## src/rtl/fb_pkg.sv

```systemverilog
// ---------------------------------------------------------------------------
// fb_pkg
// Shared constants and types for the 160x120 virtual framebuffer and the
// drawing stages that write into it.
//   VIRT_W / VIRT_H      : virtual screen size in pixels
//   PIXEL_VIRTUAL_SIZE   : physical pixels per virtual pixel (read side)
//   MEMORY_SIZE          : framebuffer depth in words
//   ADDR_W / COLOR_W     : framebuffer address and colour widths
//   fill_state_t         : rectangle writer FSM encoding
//   rect_geom_t          : rectangle geometry (shared with future writers)
//   rect_cmd_t           : full fill command (geometry + colour)
// ---------------------------------------------------------------------------
package fb_pkg;

    localparam int VIRT_W             = 160;
    localparam int VIRT_H             = 120;
    localparam int PIXEL_VIRTUAL_SIZE = 4;
    localparam int MEMORY_SIZE        = VIRT_W * VIRT_H;
    localparam int ADDR_W             = 15;
    localparam int COLOR_W            = 24;

    typedef enum logic [1:0] {
        ST_IDLE,
        ST_SETUP,
        ST_FILL,
        ST_DONE
    } fill_state_t;

    typedef struct packed {
        logic [7:0] x0;
        logic [7:0] y0;
        logic [7:0] w;
        logic [7:0] h;
    } rect_geom_t;

    typedef struct packed {
        rect_geom_t         geom;
        logic [COLOR_W-1:0] color;
    } rect_cmd_t;

endpackage

```

## src/rtl/fb_rect_writer_if.sv

```systemverilog
// ---------------------------------------------------------------------------
// fb_rect_writer_if
// Command and write-stream signals of the rectangle writer.
//   slave  : the writer block (accepts commands, produces writes)
//   master : the surrounding system (issues commands, sinks writes)
// Signals:
//   cmd_valid/cmd_ready            command handshake
//   cmd_x0/cmd_y0/cmd_w/cmd_h      rectangle geometry
//   cmd_color                      fill colour {R,G,B}
//   wr_addr/wr_data/wr_en/wr_ready framebuffer write stream
//   busy/done                      command status
// ---------------------------------------------------------------------------
interface fb_rect_writer_if;
    import fb_pkg::*;

    logic               cmd_valid;
    logic               cmd_ready;
    logic [7:0]         cmd_x0;
    logic [7:0]         cmd_y0;
    logic [7:0]         cmd_w;
    logic [7:0]         cmd_h;
    logic [COLOR_W-1:0] cmd_color;
    logic [ADDR_W-1:0]  wr_addr;
    logic [COLOR_W-1:0] wr_data;
    logic               wr_en;
    logic               wr_ready;
    logic               busy;
    logic               done;

    modport slave (
        input  cmd_valid, cmd_x0, cmd_y0, cmd_w, cmd_h, cmd_color, wr_ready,
        output cmd_ready, wr_addr, wr_data, wr_en, busy, done
    );

    modport master (
        output cmd_valid, cmd_x0, cmd_y0, cmd_w, cmd_h, cmd_color, wr_ready,
        input  cmd_ready, wr_addr, wr_data, wr_en, busy, done
    );

endinterface

```

## src/rtl/fb_rect_clip.sv

```systemverilog
// ---------------------------------------------------------------------------
// fb_rect_clip
// Purely combinational clipper: maps a rectangle to the virtual screen.
//   geom       : x0, y0, w, h of the requested rectangle
//   x_end      : exclusive right bound, min(x0+w, VIRT_W)
//   y_end      : exclusive bottom bound, min(y0+h, VIRT_H)
//   empty      : nothing of the rectangle lands on screen
//   start_addr : column-major address of (x0, y0); meaningful only if !empty
// ---------------------------------------------------------------------------
module fb_rect_clip
    import fb_pkg::*;
(
    input  rect_geom_t        geom,
    output logic [7:0]        x_end,
    output logic [7:0]        y_end,
    output logic              empty,
    output logic [ADDR_W-1:0] start_addr
);

    // 9-bit sums so x0+w / y0+h cannot wrap before the clamp.
    logic [8:0] x_sum;
    logic [8:0] y_sum;

    always_comb begin
        x_sum = {1'b0, geom.x0} + {1'b0, geom.w};
        y_sum = {1'b0, geom.y0} + {1'b0, geom.h};

        // Both bounds are <= 160, so the low 8 bits hold them exactly.
        x_end = (x_sum > 9'(VIRT_W)) ? 8'(VIRT_W) : x_sum[7:0];
        y_end = (y_sum > 9'(VIRT_H)) ? 8'(VIRT_H) : y_sum[7:0];

        empty = (geom.w == 8'd0) || (geom.h == 8'd0) ||
                (geom.x0 >= 8'(VIRT_W)) || (geom.y0 >= 8'(VIRT_H));

        start_addr = ADDR_W'(geom.x0) * ADDR_W'(VIRT_H) + ADDR_W'(geom.y0);
    end

endmodule

```

## src/rtl/fb_rect_writer.sv

```systemverilog
// ---------------------------------------------------------------------------
// fb_rect_writer
// Rectangle-fill drawing stage for the double-buffered 160x120 framebuffer.
// Accepts one command at a time, clips it, and streams one write per cycle
// (column-major: addr = x*VIRT_H + y, x outer, y inner) to the write port.
// Ports:
//   clk  : system clock
//   rst  : synchronous reset, active-high; forces every output to 0
//   bus  : fb_rect_writer_if.slave (command handshake, write stream,
//          busy/done status)
// ---------------------------------------------------------------------------
module fb_rect_writer
    import fb_pkg::*;
(
    input  logic               clk,
    input  logic               rst,
    fb_rect_writer_if.slave    bus
);

    fill_state_t       state;
    fill_state_t       state_nxt;

    rect_cmd_t         cmd_q;
    logic [7:0]        x_q;
    logic [7:0]        y_q;
    logic [7:0]        x_end_q;
    logic [7:0]        y_end_q;
    logic [ADDR_W-1:0] addr_q;
    logic [ADDR_W-1:0] col_step_q;

    logic [7:0]        clip_x_end;
    logic [7:0]        clip_y_end;
    logic              clip_empty;
    logic [ADDR_W-1:0] clip_start;

    logic              y_last;
    logic              x_last;
    logic              wr_fire;

    fb_rect_clip u_clip (
        .geom       (cmd_q.geom),
        .x_end      (clip_x_end),
        .y_end      (clip_y_end),
        .empty      (clip_empty),
        .start_addr (clip_start)
    );

    assign y_last  = (y_q == y_end_q - 8'd1);
    assign x_last  = (x_q == x_end_q - 8'd1);
    assign wr_fire = (state == ST_FILL) && bus.wr_ready;

    // ---------------- state register ----------------
    // NOTE: sequential state uses non-blocking (<=) so every register samples
    // pre-edge values; blocking here would create order-dependent races.
    always_ff @(posedge clk) begin
        if (rst) state <= ST_IDLE;
        else     state <= state_nxt;
    end

    // ---------------- next-state logic ----------------
    // NOTE: the default assignment first keeps every path assigned, so no
    // latch is inferred when a case arm does not mention state_nxt.
    always_comb begin
        state_nxt = state;
        case (state)
            ST_IDLE:  if (bus.cmd_valid) state_nxt = ST_SETUP;
            ST_SETUP: state_nxt = clip_empty ? ST_DONE : ST_FILL;
            ST_FILL:  if (wr_fire && y_last && x_last) state_nxt = ST_DONE;
            ST_DONE:  state_nxt = ST_IDLE;
            default:  state_nxt = ST_IDLE;
        endcase
    end

    // ---------------- outputs ----------------
    // Everything is gated by rst so the block is silent during reset even on
    // the first reset cycle, before the state register has cleared.
    always_comb begin
        bus.cmd_ready = 1'b0;
        bus.wr_en     = 1'b0;
        bus.wr_addr   = '0;
        bus.wr_data   = '0;
        bus.busy      = 1'b0;
        bus.done      = 1'b0;
        if (!rst) begin
            bus.busy = (state != ST_IDLE);
            case (state)
                ST_IDLE: bus.cmd_ready = 1'b1;
                ST_FILL: begin
                    bus.wr_en   = 1'b1;
                    bus.wr_addr = addr_q;
                    bus.wr_data = cmd_q.color;
                end
                ST_DONE: bus.done = 1'b1;
                default: ;
            endcase
        end
    end

    // ---------------- datapath ----------------
    // The address walks incrementally: +1 down a column, then a jump of
    // VIRT_H - (rows - 1) to the top of the next column. The jump is fixed
    // per command, so it is computed once in SETUP.
    always_ff @(posedge clk) begin
        if (rst) begin
            cmd_q      <= '0;
            x_q        <= '0;
            y_q        <= '0;
            x_end_q    <= '0;
            y_end_q    <= '0;
            addr_q     <= '0;
            col_step_q <= '0;
        end else begin
            case (state)
                ST_IDLE: begin
                    if (bus.cmd_valid) begin
                        cmd_q.geom.x0 <= bus.cmd_x0;
                        cmd_q.geom.y0 <= bus.cmd_y0;
                        cmd_q.geom.w  <= bus.cmd_w;
                        cmd_q.geom.h  <= bus.cmd_h;
                        cmd_q.color   <= bus.cmd_color;
                    end
                end
                ST_SETUP: begin
                    x_q        <= cmd_q.geom.x0;
                    y_q        <= cmd_q.geom.y0;
                    x_end_q    <= clip_x_end;
                    y_end_q    <= clip_y_end;
                    addr_q     <= clip_start;
                    col_step_q <= ADDR_W'(VIRT_H)
                                - (ADDR_W'(clip_y_end) - ADDR_W'(cmd_q.geom.y0) - ADDR_W'(1));
                end
                ST_FILL: begin
                    if (bus.wr_ready) begin
                        if (y_last) begin
                            y_q    <= cmd_q.geom.y0;
                            x_q    <= x_q + 8'd1;
                            addr_q <= addr_q + col_step_q;
                        end else begin
                            y_q    <= y_q + 8'd1;
                            addr_q <= addr_q + ADDR_W'(1);
                        end
                    end
                end
                default: ;
            endcase
        end
    end

endmodule

```

## src/flat_wrapper.sv

```systemverilog
// flat-port wrapper written by rule: the top's interface ports become plain ports
module fb_rect_writer_flat import fb_pkg::*;
  (clk, rst, bus_cmd_valid, bus_cmd_x0, bus_cmd_y0, bus_cmd_w, bus_cmd_h, bus_cmd_color, bus_wr_ready, bus_cmd_ready, bus_wr_addr, bus_wr_data, bus_wr_en, bus_busy, bus_done);
  fb_rect_writer_if bus_i ();
  input  logic clk;
  input  logic rst;
  input wire logic [$bits(bus_i.cmd_valid)-1:0] bus_cmd_valid;
  input wire logic [$bits(bus_i.cmd_x0)-1:0] bus_cmd_x0;
  input wire logic [$bits(bus_i.cmd_y0)-1:0] bus_cmd_y0;
  input wire logic [$bits(bus_i.cmd_w)-1:0] bus_cmd_w;
  input wire logic [$bits(bus_i.cmd_h)-1:0] bus_cmd_h;
  input wire logic [$bits(bus_i.cmd_color)-1:0] bus_cmd_color;
  input wire logic [$bits(bus_i.wr_ready)-1:0] bus_wr_ready;
  output wire logic [$bits(bus_i.cmd_ready)-1:0] bus_cmd_ready;
  output wire logic [$bits(bus_i.wr_addr)-1:0] bus_wr_addr;
  output wire logic [$bits(bus_i.wr_data)-1:0] bus_wr_data;
  output wire logic [$bits(bus_i.wr_en)-1:0] bus_wr_en;
  output wire logic [$bits(bus_i.busy)-1:0] bus_busy;
  output wire logic [$bits(bus_i.done)-1:0] bus_done;
  assign bus_i.cmd_valid = bus_cmd_valid;
  assign bus_i.cmd_x0 = bus_cmd_x0;
  assign bus_i.cmd_y0 = bus_cmd_y0;
  assign bus_i.cmd_w = bus_cmd_w;
  assign bus_i.cmd_h = bus_cmd_h;
  assign bus_i.cmd_color = bus_cmd_color;
  assign bus_i.wr_ready = bus_wr_ready;
  assign bus_cmd_ready = bus_i.cmd_ready;
  assign bus_wr_addr = bus_i.wr_addr;
  assign bus_wr_data = bus_i.wr_data;
  assign bus_wr_en = bus_i.wr_en;
  assign bus_busy = bus_i.busy;
  assign bus_done = bus_i.done;
  fb_rect_writer u_core (.clk(clk), .rst(rst), .bus(bus_i));
endmodule
```

## config.mk

```make
export PLATFORM = ihp-sg13g2
export DESIGN_NAME = fb_rect_writer_flat
export DESIGN_NICKNAME = d
export VERILOG_FILES = /design/src/rtl/fb_pkg.sv /design/src/rtl/fb_rect_writer_if.sv /design/src/rtl/fb_rect_clip.sv /design/src/rtl/fb_rect_writer.sv /design/src/flat_wrapper.sv
export SDC_FILE = /design/constraint.sdc
export NUM_CORES = 1
export LEC_CHECK = 0
export ABC_AREA = 0
export BUFFER_PORTS_ARGS = -buffer_cell sg13g2_buf_4
export CAP_MARGIN = 30
export CORE_UTILIZATION = 61
export DETAILED_ROUTE_END_ITERATION = 10
export GPL_TIMING_DRIVEN = 0
export MAX_ROUTING_LAYER = Metal4
export PLACE_DENSITY = 0.83
export SYNTH_ARGS = -nofsm -noshare
export SYNTH_HDL_FRONTEND = slang
export SYNTH_SLANG_ARGS = --single-unit
export TNS_END_PERCENT = 20
```

## constraint.sdc

```tcl
create_clock -name clk -period 3 [get_ports clk]
set_input_delay 0.3 -clock clk [delete_from_list [all_inputs] [get_ports clk]]
set_output_delay 0.3 -clock clk [all_outputs]
set_load 0.02 [all_outputs]
```

==> impl_metrics.env, run 1 <==
export IMPL_status="complete, but fails checks"
export IMPL_violations="fanout limit"
export IMPL_wl_um=46750
export IMPL_skew_ps=5.686
export IMPL_cp_slowest_cell="nor4_2"
export IMPL_die_area_sq_mm=0.04135
export IMPL_synthXorXnorAreaFrac_pct=5.458
export IMPL_cts_made_buffers=49
export IMPL_drc=0
export IMPL_drive_above_1_share_pct=10.70
export IMPL_p_sw_share_pct=26.58
export IMPL_crit_type="register to register"
export IMPL_final_cells=1775
export IMPL_pwr_share_clk_pct=37.9
export IMPL_drv_fanout=1
export IMPL_viasPerCell=6.343
export IMPL_rsz0062_at_grt="yes"
export IMPL_syn2layout_area_growth_pct=26.70
export IMPL_grt_overflow_total=0
export IMPL_synth_area_mux_share_pct=1.585
export IMPL_grt_start_max_net_pins=17
export IMPL_grt_pass1_vias=10897
export IMPL_synth_compound_area_share_pct=22.10
export IMPL_grt_pass1_wl_um=73140
export IMPL_drv_cap=0
export IMPL_rows=44
export IMPL_critPathRequiredTime_ps=3220
export IMPL_hpwl_um=37130
export IMPL_gp_congestion=0.7270
export IMPL_synth_top_area_share_pct=32.02
export IMPL_nNetsFinal=1822
export IMPL_hold_buffers=0
export IMPL_fin_crit_ps=2830
export IMPL_core_area_sq_mm=0.02794
export IMPL_startpoint_type="register"
export IMPL_clk_pin_slew_ps=30
export IMPL_worst_path_most_repeated_cell="buf_1"
export IMPL_maxSlewViolCount=0
export IMPL_final_util_pct=78.40
export IMPL_n_antenna_cell=0
export IMPL_critPathMaxFanout=8
export IMPL_tns_ps=0
export IMPL_hold_class="primary input to register"
export IMPL_maxSlewHeadroom_pct=86.88
export IMPL_root_buffer="buf_8"
export IMPL_antenna_left=0
export IMPL_synth_cell_types=39
export IMPL_io_buffers=101
export IMPL_placed_area_sq_mm=0.02029
export IMPL_p_leak_nw=518.0
export IMPL_regArea_sq_mm=0.005536
export IMPL_yosys_area_share_simple_pct=30.67
export IMPL_die_w_um=203.4
export IMPL_p_switching_mw=1.579
export IMPL_cts_sinks=113
export IMPL_ys_top_cells_by_area="dfrbpq_1 32%, nand2_1 8.9%, a21oi_1 7.9%"
export IMPL_synth_comb_area_leader="simple AND/OR/NAND/NOR gates"
export IMPL_first_iter_violations=880
export IMPL_num_vias=11258
export IMPL_netlist_instances=1397
export IMPL_fin_crit_sh_pct=94.34
export IMPL_h_tree_depth=5
export IMPL_stdcell_area_sq_mm=0.02191
export IMPL_peakVddDrop_mv=7.661
export IMPL_placed_cells=1709
export IMPL_synth_top_cell_by_area="dfrbpq_1"
export IMPL_fmax_mhz=353.3
export IMPL_nWellTaps=0
export IMPL_p_int_mw=4.361
export IMPL_crit_chain="nor4_2, nand2b_2, mux2_1, a221oi_1, buf_4, buf_1, buf_1, buf_1, a22oi_1, a21o_1, o21ai_1, and3_1, buf_4, nand3_1, nor3_1, a21o_1, a221oi_1"
export IMPL_worstPathArrival_ps=3050
export IMPL_routedWlPerCell_um=26.34
export IMPL_start_util_pct=61.88
export IMPL_design_portCount=103
export IMPL_clock_latency_ps=370
export IMPL_critPathCaptureType="register"
export IMPL_ys_seq_area_share_pct=32.02
export IMPL_clockBufferDepth=3
export IMPL_pwr_share_seq_pct=38.9
export IMPL_syn_avg_cell_area_sq_um=12.38
export IMPL_n_fill_cell=1278
export IMPL_power_density_mw_per_mm2=271.2
export IMPL_drtPass1Iterations=5
export IMPL_grt_use_total_pct=20.93
export IMPL_pwr_share_comb_pct=23.2
export IMPL_hold_viol=0
export IMPL_critical_path_max_stage_delay_ps=230
export IMPL_setup_viol=0
export IMPL_multiInputGateArea_sq_mm=0.01036
export IMPL_tightestPinTransition_ps=328.9
export IMPL_syn_area_sq_mm=0.01729
export IMPL_cts_tree="built"
export IMPL_antenna_found_initial=0
export IMPL_synth_ff_latch_count=113
export IMPL_yosys_warnings=1
export IMPL_die_h_um=203.4
## path summary, 6_finish.rpt
| check | start | to | slack [ps] | depth (start not counted) |
|---|---|---|---|---|
| setup / recovery | u_core.y_end_q[0]$_SDFFE_PP0P_ | u_core.addr_q[13]$_SDFFE_PP0P_ | 170 | 17 |
| hold / removal | bus_cmd_h[4] | u_core.cmd_q[28]$_SDFFE_PP0P_ | 100 | 3 |
| setup reg to reg | u_core.y_end_q[0]$_SDFFE_PP0P_ | u_core.addr_q[13]$_SDFFE_PP0P_ | 170 | 17 |
| hold reg to reg | u_core.cmd_q[11]$_SDFFE_PP0P_ | u_core.cmd_q[11]$_SDFFE_PP0P_ | 290 | 2 |
## cell usage after synthesis
master	count
a22oi_1	56
xnor2_1	50
nor2_2	1
buf_2	13
xor2_1	15
mux2_2	1
nor4_1	18
o21ai_1	121
and4_1	2
a21o_2	1
and3_1	9
tiehi	1
and2_1	57
inv_1	50
or3_1	5
nor3_2	1
nand4_1	12
dfrbpq_1	113
nand3b_1	2
nor4_2	3
nand2_2	2
nand2b_1	29
nand3_1	42
buf_4	7
mux2_1	14
nand2b_2	1
a221oi_1	30
buf_8	3
nor2b_1	29
nor3_1	49
nor2_1	132
a21oi_2	2
nand2_1	212
buf_1	116
or2_2	1
or2_1	23
a21o_1	21
or4_1	2
a21oi_1	151
## cell usage in the layout (no fill, tap or decap), drive strengths merged
master	instances
xnor2	50
or3	5
nand3b	2
inv	65
nand3	42
nand2b	30
dfrbpq	113
nor2b	29
nor2	133
nor3	50
a21oi	153
nor4	21
mux2	15
or4	2
a22oi	56
a221oi	30
nand4	12
nand2	214
o21ai	121
and4	2
and2	57
xor2	15
or2	24
and3	9
buf	390
tiehi	113
a21o	22
## metrics by stage
| step | setup WS (ps) | total power [mW] | hold WS (ps) |
|---|---|---|---|
| after global placement | 470.0 | 3.536 | 284.5 |
| after detailed placement | 122.3 | 3.657 | 286.4 |
| after global routing | -2.538 | 6.164 | 74.34 |
| after CTS | 106.7 | 5.903 | 81.32 |
| after floorplan | 742.1 | 3.224 | 273.7 |
| final | 169.8 | 5.940 | 101.9 |
## layer usage
| layer | wire length (um) | GRT usage, % | share of wire [%] | up-vias |
|---|---|---|---|---|
| Metal1 | - | - | - | 5493 |
| Metal2 | 21180 | 37.04 | 45 | 5054 |
| Metal3 | 21180 | 23.79 | 45 | 711 |
| Metal4 | 4389 | 1.109 | 9.4 | 0 |
| Metal5 | 0 | - | 0 | - |
## flip-flops by register name, indices dropped and copies added (netlist names)
register	flops
u_core.cmd_q	56
u_core.addr_q	15
u_core.col_step_q	9
u_core.x_end_q	8
u_core.x_q	8
u_core.y_q	8
u_core.y_end_q	7
u_core.state	2
## cells by family (layout without fill, tap and decap cells)
family | count (synthesis) | count (layout)
compound gates | 382 | 382
xor+xnor | 65 | 65
flops | 113 | 113
simple gates | 632 | 632
other cells | 1 | 113
mux | 15 | 15
buf+inv | 189 | 455
## critical path: cells and delay by family, from the launching register on
kind / cells / cell delay, ps
compound gates: 6 / 760
buf+inv: 5 / 700
flops: 1 / 220
mux: 1 / 150
simple gates: 5 / 850
## final cells by class
cell class,count,share of cell area (%)
Inverter,50,1.242
Multi-Input combinational cell,1094,47.29
Buffer,139,5.169
Clock inverter,15,0.3727
Sequential cell,113,25.27
Timing Repair Buffer,202,10.05
Clock buffer,49,6.867
Tie cell,113,3.744
## power groups by stage
stage	Clock (mW)	Combinational, mW	Sequential (mW)
final	2.25	1.38	2.31
after global routing	2.33	1.51	2.32
after CTS	2.25	1.34	2.31
after detailed placement	0	1.33	2.32
after global placement	0	1.22	2.32
after floorplan	0	0.923	2.30
## timing repair
action | in CTS | in global routing
setup buffers | 0 | 2
gates resized for setup | 0 | 4
setup endpoints to repair | 0 | 14
No activity file was read; power rests on OpenSTA's default activity.
==> inputs of run 2 (changes only) <==
CAP_MARGIN = default   (was 30)
REMOVE_ABC_BUFFERS = 1   (was default)
==> run 2 against run 1 <==
The flow still finishes with violations (fanout limit). Register-to-register slack got worse by 150 ps. Critical endpoint is now u_core.col_step_q[5]$_SDFFE_PP0P_. Power down 1.6%. Largest power group unchanged. Worst setup slack got worse by 150 ps. Core utilization shrank 2.2 points. Sequential cell count unchanged. Combinational power decreased by 9%. Clock skew increased by 6.1 ps. Critical path depth grew 1. First-iteration DRC count grew 15%.
==> impl_metrics.env, run 2 (same netlist as run 1, synthesis figures left out) <==
export IMPL_status="complete, but fails checks"
export IMPL_violations="fanout limit"
export IMPL_stdcell_area_sq_mm=0.02128
export IMPL_rows=44
export IMPL_io_buffers=102
export IMPL_n_antenna_cell=0
export IMPL_p_leak_nw=555.5
export IMPL_fin_crit_sh_pct=99.33
export IMPL_h_tree_depth=5
export IMPL_drv_cap=0
export IMPL_dpl_worst_slack_ps=-165.9
export IMPL_gp_congestion=0.7106
export IMPL_maxSlewViolCount=0
export IMPL_critPathRequiredTime_ps=3250
export IMPL_antenna_left=0
export IMPL_nNetsFinal=1751
export IMPL_placed_cells=1632
export IMPL_r2r_slack_ps=20
export IMPL_clockBufferDepth=3
export IMPL_grt_pass1_wl_um=65170
export IMPL_clk_pin_slew_ps=30
export IMPL_skew_ps=11.75
export IMPL_wl_um=41640
export IMPL_fmax_mhz=335.6
export IMPL_hpwl_um=31340
export IMPL_root_buffer="buf_8"
export IMPL_tns_ps=0
export IMPL_start_util_pct=61.88
export IMPL_setup_viol=0
export IMPL_maxSlewHeadroom_pct=87.06
export IMPL_syn2layout_area_growth_pct=23.07
export IMPL_grt_use_total_pct=18.25
export IMPL_die_w_um=203.4
export IMPL_layout_top_registers="u_core.cmd_q (56), u_core.addr_q (15), u_core.col_step_q (9)"
export IMPL_placed_area_sq_mm=0.01961
export IMPL_regArea_sq_mm=0.005536
export IMPL_tightestPinTransition_ps=324.5
export IMPL_grt_start_max_net_pins=17
export IMPL_largest_reg_flops=56
export IMPL_power_mw=5.845
export IMPL_cts_sinks=113
export IMPL_cts_tree="built"
export IMPL_fin_crit_ps=2980
export IMPL_drc=0
export IMPL_multiInputGateArea_sq_mm=0.01035
export IMPL_grt_overflow_total=0
export IMPL_top_register="u_core.cmd_q"
export IMPL_final_common_cell="nand2_1"
export IMPL_nWellTaps=0
export IMPL_core_area_sq_mm=0.02794
export IMPL_fin_worst_hold_slack_ps=100.8
export IMPL_cts_made_buffers=49
export IMPL_final_cell_mix="211 x nand2_1, 158 x buf_1, 151 x a21oi_1"
export IMPL_final_cells=1704
export IMPL_hold_viol=0
export IMPL_startpoint_type="register"
export IMPL_clock_latency_ps=380
export IMPL_final_util_pct=76.15
export IMPL_grt_pass1_vias=10169
export IMPL_design_portCount=103
export IMPL_peakVddDrop_mv=8.709
export IMPL_drv_fanout=1
export IMPL_antenna_found_initial=0
export IMPL_drtPass1Iterations=5
export IMPL_worstPathArrival_ps=3230
export IMPL_viasPerCell=6.316
export IMPL_hold_class="primary input to register"
export IMPL_n_fill_cell=1271
export IMPL_first_iter_violations=1010
export IMPL_fin_ws_ps=20.09
export IMPL_die_area_sq_mm=0.04135
export IMPL_critPathMaxFanout=8
export IMPL_num_vias=10762
export IMPL_power_density_mw_per_mm2=274.7
export IMPL_die_h_um=203.4
export IMPL_routedWlPerCell_um=24.44
export IMPL_drive_above_1_share_pct=10.27
export IMPL_critPathCaptureType="register"
export IMPL_crit_type="register to register"
## run 2: changes by cell type in the layout (fill, tap and decap cells not counted), moves of 3 or more
cell	change
buf_1	-58
buf_4	-6
buf_2	-4
buf_8	-3
## run 2: per-layer routing
layer   vias up  wire (um)  track usage [%]
Metal1     5347          -                -
Metal2     4827      19810            33.25
Metal3      588      18410            20.36
Metal4        0       3422           0.5167
Metal5        -          0                -
## run 2: worst max-delay path, cell delays in order (launching register included)
cell and delay, ps:
dfrbpq_1 240, buf_1 170, buf_2 150, a22oi_1 120
o21ai_1 140, buf_2 130, buf_1 100, nand4_1 150
nand4_1 130, nand4_1 200, buf_2 160, a22oi_1 80
and4_1 190, mux2_2 220, a21o_2 160, nand2_2 40
mux2_1 150, a221oi_1 180, a21o_1 140
## run 2: final timing paths
path                                                     from                                 to  cells past startpoint
worst max-delay path            u_core.cmd_q[41]$_SDFFE_PP0P_  u_core.col_step_q[5]$_SDFFE_PP0P_                     18
worst min-delay path                        bus_cmd_color[19]      u_core.cmd_q[19]$_SDFFE_PP0P_                      3
worst max register to register  u_core.cmd_q[41]$_SDFFE_PP0P_  u_core.col_step_q[5]$_SDFFE_PP0P_                     18
worst min register to register  u_core.cmd_q[15]$_SDFFE_PP0P_      u_core.cmd_q[15]$_SDFFE_PP0P_                      2
## run 2: area by class of cell
type	instances	share of cell area, %
Inverter	50	1.279
Multi-Input combinational cell	1094	48.62
Clock inverter	15	0.3837
Timing Repair Buffer	270	12.77
Clock buffer	49	7.069
Sequential cell	113	26.02
Tie cell	113	3.854
## run 2: what timing repair did
action | CTS | global route
setup buffers | 2 | 6
resized for setup | 0 | 6
pin swaps | 4 | 6
endpoints found under the setup margin | 5 | 6
hold endpoints to repair | 0 | 0
hold buffers | 0 | 0
## run 2: power by group
group	switching [mW]	total (mW)	internal, mW
logic	0.765	1.25	0.480
clock network	0.668	2.26	1.59
registers	0.0959	2.34	2.24
total	1.53	5.85	4.32
==> inputs of run 3 (changes only) <==
CORE_MARGIN = 20   (was default)
==> run 3 against run 2 <==
The run still ends with fanout limit unresolved. Non-clock buffer count rose by 5. Critical path depth rose by 1. Clock power barely moved. Die area rose by 5.0%. Power fell by 0.18%. Largest cell class unchanged. Largest power group unchanged. Highest routed layer unchanged.
==> impl_metrics.env, run 3 (same netlist as run 1, synthesis figures left out) <==
export IMPL_status="complete, but fails checks"
export IMPL_violations="fanout limit"
export IMPL_hold_viol=0
export IMPL_n_fill_cell=1255
export IMPL_r2r_end="u_core.col_step_q[6]$_SDFFE_PP0P_"
export IMPL_clockBufferDepth=3
export IMPL_pwr_share_clk_pct=38.6
export IMPL_die_w_um=208.4
export IMPL_critPathCaptureType="register"
export IMPL_final_common_cell="nand2_1"
export IMPL_pwr_share_seq_pct=40.1
export IMPL_start_util_pct=63.32
export IMPL_clock_latency_ps=380
export IMPL_drtPass1Iterations=5
export IMPL_cts_sinks=113
export IMPL_tightestPinTransition_ps=360.8
export IMPL_h_tree_depth=5
export IMPL_drive_above_1_share_pct=10.06
export IMPL_placed_area_sq_mm=0.01963
export IMPL_hold_class="primary input to register"
export IMPL_grt_pass1_vias=10280
export IMPL_crit_type="register to register"
export IMPL_min_from="bus_cmd_y0[5]"
export IMPL_num_vias=10755
export IMPL_fin_worst_hold_slack_ps=97.42
export IMPL_nWellTaps=0
export IMPL_hpwl_um=31740
export IMPL_worstPathArrival_ps=3060
export IMPL_r2r_slack_ps=180
export IMPL_pwr_share_comb_pct=21.3
export IMPL_first_iter_violations=803
export IMPL_largest_reg_flops=56
export IMPL_fin_crit_ps=2815
export IMPL_startpoint_type="register"
export IMPL_grt_start_max_net_pins=17
export IMPL_n_antenna_cell=0
export IMPL_final_cells=1709
export IMPL_maxSlewViolCount=0
export IMPL_die_h_um=208.4
export IMPL_syn2layout_area_growth_pct=23.23
export IMPL_maxSlewHeadroom_pct=85.61
export IMPL_final_cell_mix="212 x nand2_1, 165 x buf_1, 151 x a21oi_1"
export IMPL_root_buffer="buf_8"
export IMPL_skew_ps=10.29
export IMPL_viasPerCell=6.293
export IMPL_cts_made_buffers=49
export IMPL_p_sw_share_pct=25.99
export IMPL_io_buffers=102
export IMPL_nNetsFinal=1756
export IMPL_fin_crit_sh_pct=93.84
export IMPL_regArea_sq_mm=0.005536
export IMPL_critPathMaxFanout=8
export IMPL_drv_fanout=1
export IMPL_min_to="u_core.cmd_q[45]$_SDFFE_PP0P_"
export IMPL_p_switching_mw=1.517
export IMPL_critPathRequiredTime_ps=3240
export IMPL_reg2reg_depth=19
export IMPL_cts_tree="built"
export IMPL_fmax_mhz=355.2
export IMPL_layout_top_registers="u_core.cmd_q (56), u_core.addr_q (15), u_core.col_step_q (9)"
export IMPL_wl_um=41720
export IMPL_grt_use_total_pct=17.81
export IMPL_grt_pass1_wl_um=65570
export IMPL_clk_pin_slew_ps=30
export IMPL_rows=43
export IMPL_power_mw=5.835
export IMPL_routedWlPerCell_um=24.41
export IMPL_peakVddDrop_mv=4.866
export IMPL_antenna_found_initial=0
export IMPL_power_density_mw_per_mm2=273.9
export IMPL_r2r_start="u_core.cmd_q[41]$_SDFFE_PP0P_"
export IMPL_gp_congestion=0.7075
export IMPL_p_leak_nw=505.1
export IMPL_placed_cells=1634
export IMPL_antenna_left=0
export IMPL_p_int_mw=4.318
export IMPL_top_register="u_core.cmd_q"
export IMPL_drv_cap=0
export IMPL_die_area_sq_mm=0.04341
export IMPL_drc=0
export IMPL_grt_overflow_total=0
export IMPL_setup_viol=0
export IMPL_hold_depth=3
export IMPL_stdcell_area_sq_mm=0.02131
export IMPL_multiInputGateArea_sq_mm=0.01034
export IMPL_hold_buffers=0
export IMPL_core_area_sq_mm=0.02731
export IMPL_design_portCount=103
run 3: critical path: stages (launching register included):
cell	delay, ps
dfrbpq_1	230
buf_2	140
buf_2	130
a22oi_1	150
buf_1	120
a221oi_1	50
nor4_2	260
a221oi_1	170
nand2b_1	120
o21ai_1	140
buf_2	160
a21o_1	130
o21ai_1	70
buf_2	110
buf_1	90
o21ai_1	100
mux2_1	120
nand4_1	130
xnor2_1	170
a21oi_1	90
run 3: power by group through the flow:
stage	Sequential [mW]	Combinational, mW	Clock (mW)
final	2.34	1.24	2.25
after global routing	2.35	1.37	2.33
after CTS	2.34	1.22	2.25
after detailed placement	2.35	1.20	0
after global placement	2.43	0.999	0
after floorplan	2.37	0.763	0
run 3: timing repair:
action,4_1_cts,5_1_grt
setup buffers,9,2
pin swaps,4,1
resized for setup,0,5
endpoints found under the setup margin,5,6
run 3: cell type report:
cell class	instances	area share, %
tie cells	113	3.849
clock inverters	15	0.3832
flip-flops and latches	113	25.98
clock buffers	49	7.060
repair buffers	275	12.91
inverters	50	1.277
multi-input cells	1094	48.54
run 3: how the worst max path moves through the flow:
stage / from / endpoint / slack, ps / cells after the start
after floorplan: u_core.y_end_q[0]$_SDFFE_PP0P_ / u_core.addr_q[13]$_SDFFE_PP0P_ / 110 / 13
after global placement: u_core.y_end_q[1]$_SDFFE_PP0P_ / u_core.addr_q[13]$_SDFFE_PP0P_ / -570 / 13
after detailed placement: u_core.cmd_q[41]$_SDFFE_PP0P_ / u_core.col_step_q[6]$_SDFFE_PP0P_ / -180 / 15
after CTS: u_core.cmd_q[41]$_SDFFE_PP0P_ / u_core.col_step_q[5]$_SDFFE_PP0P_ / 50 / 17
after global routing: u_core.cmd_q[41]$_SDFFE_PP0P_ / u_core.col_step_q[6]$_SDFFE_PP0P_ / -1 / 19
final: u_core.cmd_q[41]$_SDFFE_PP0P_ / u_core.col_step_q[6]$_SDFFE_PP0P_ / 180 / 19
run 3: routing by layer:
layer	routed length, um	global-route usage [%]
Metal5	0	-
Metal4	3266	0.6202
Metal3	18680	20.45
Metal2	19770	31.61
run 3: metrics by stage:
stage | utilization [%] | setup WS [ps] | TNS [ps]
CTS | 77.94 | 53.44 | 0
detailed placement | 71.87 | -180.6 | -620.2
finish | 78.03 | 184.7 | 0
floorplan | - | 110.3 | 0
global placement | 67.57 | -565.5 | -26200
global route | 78.03 | -1.005 | -1.005
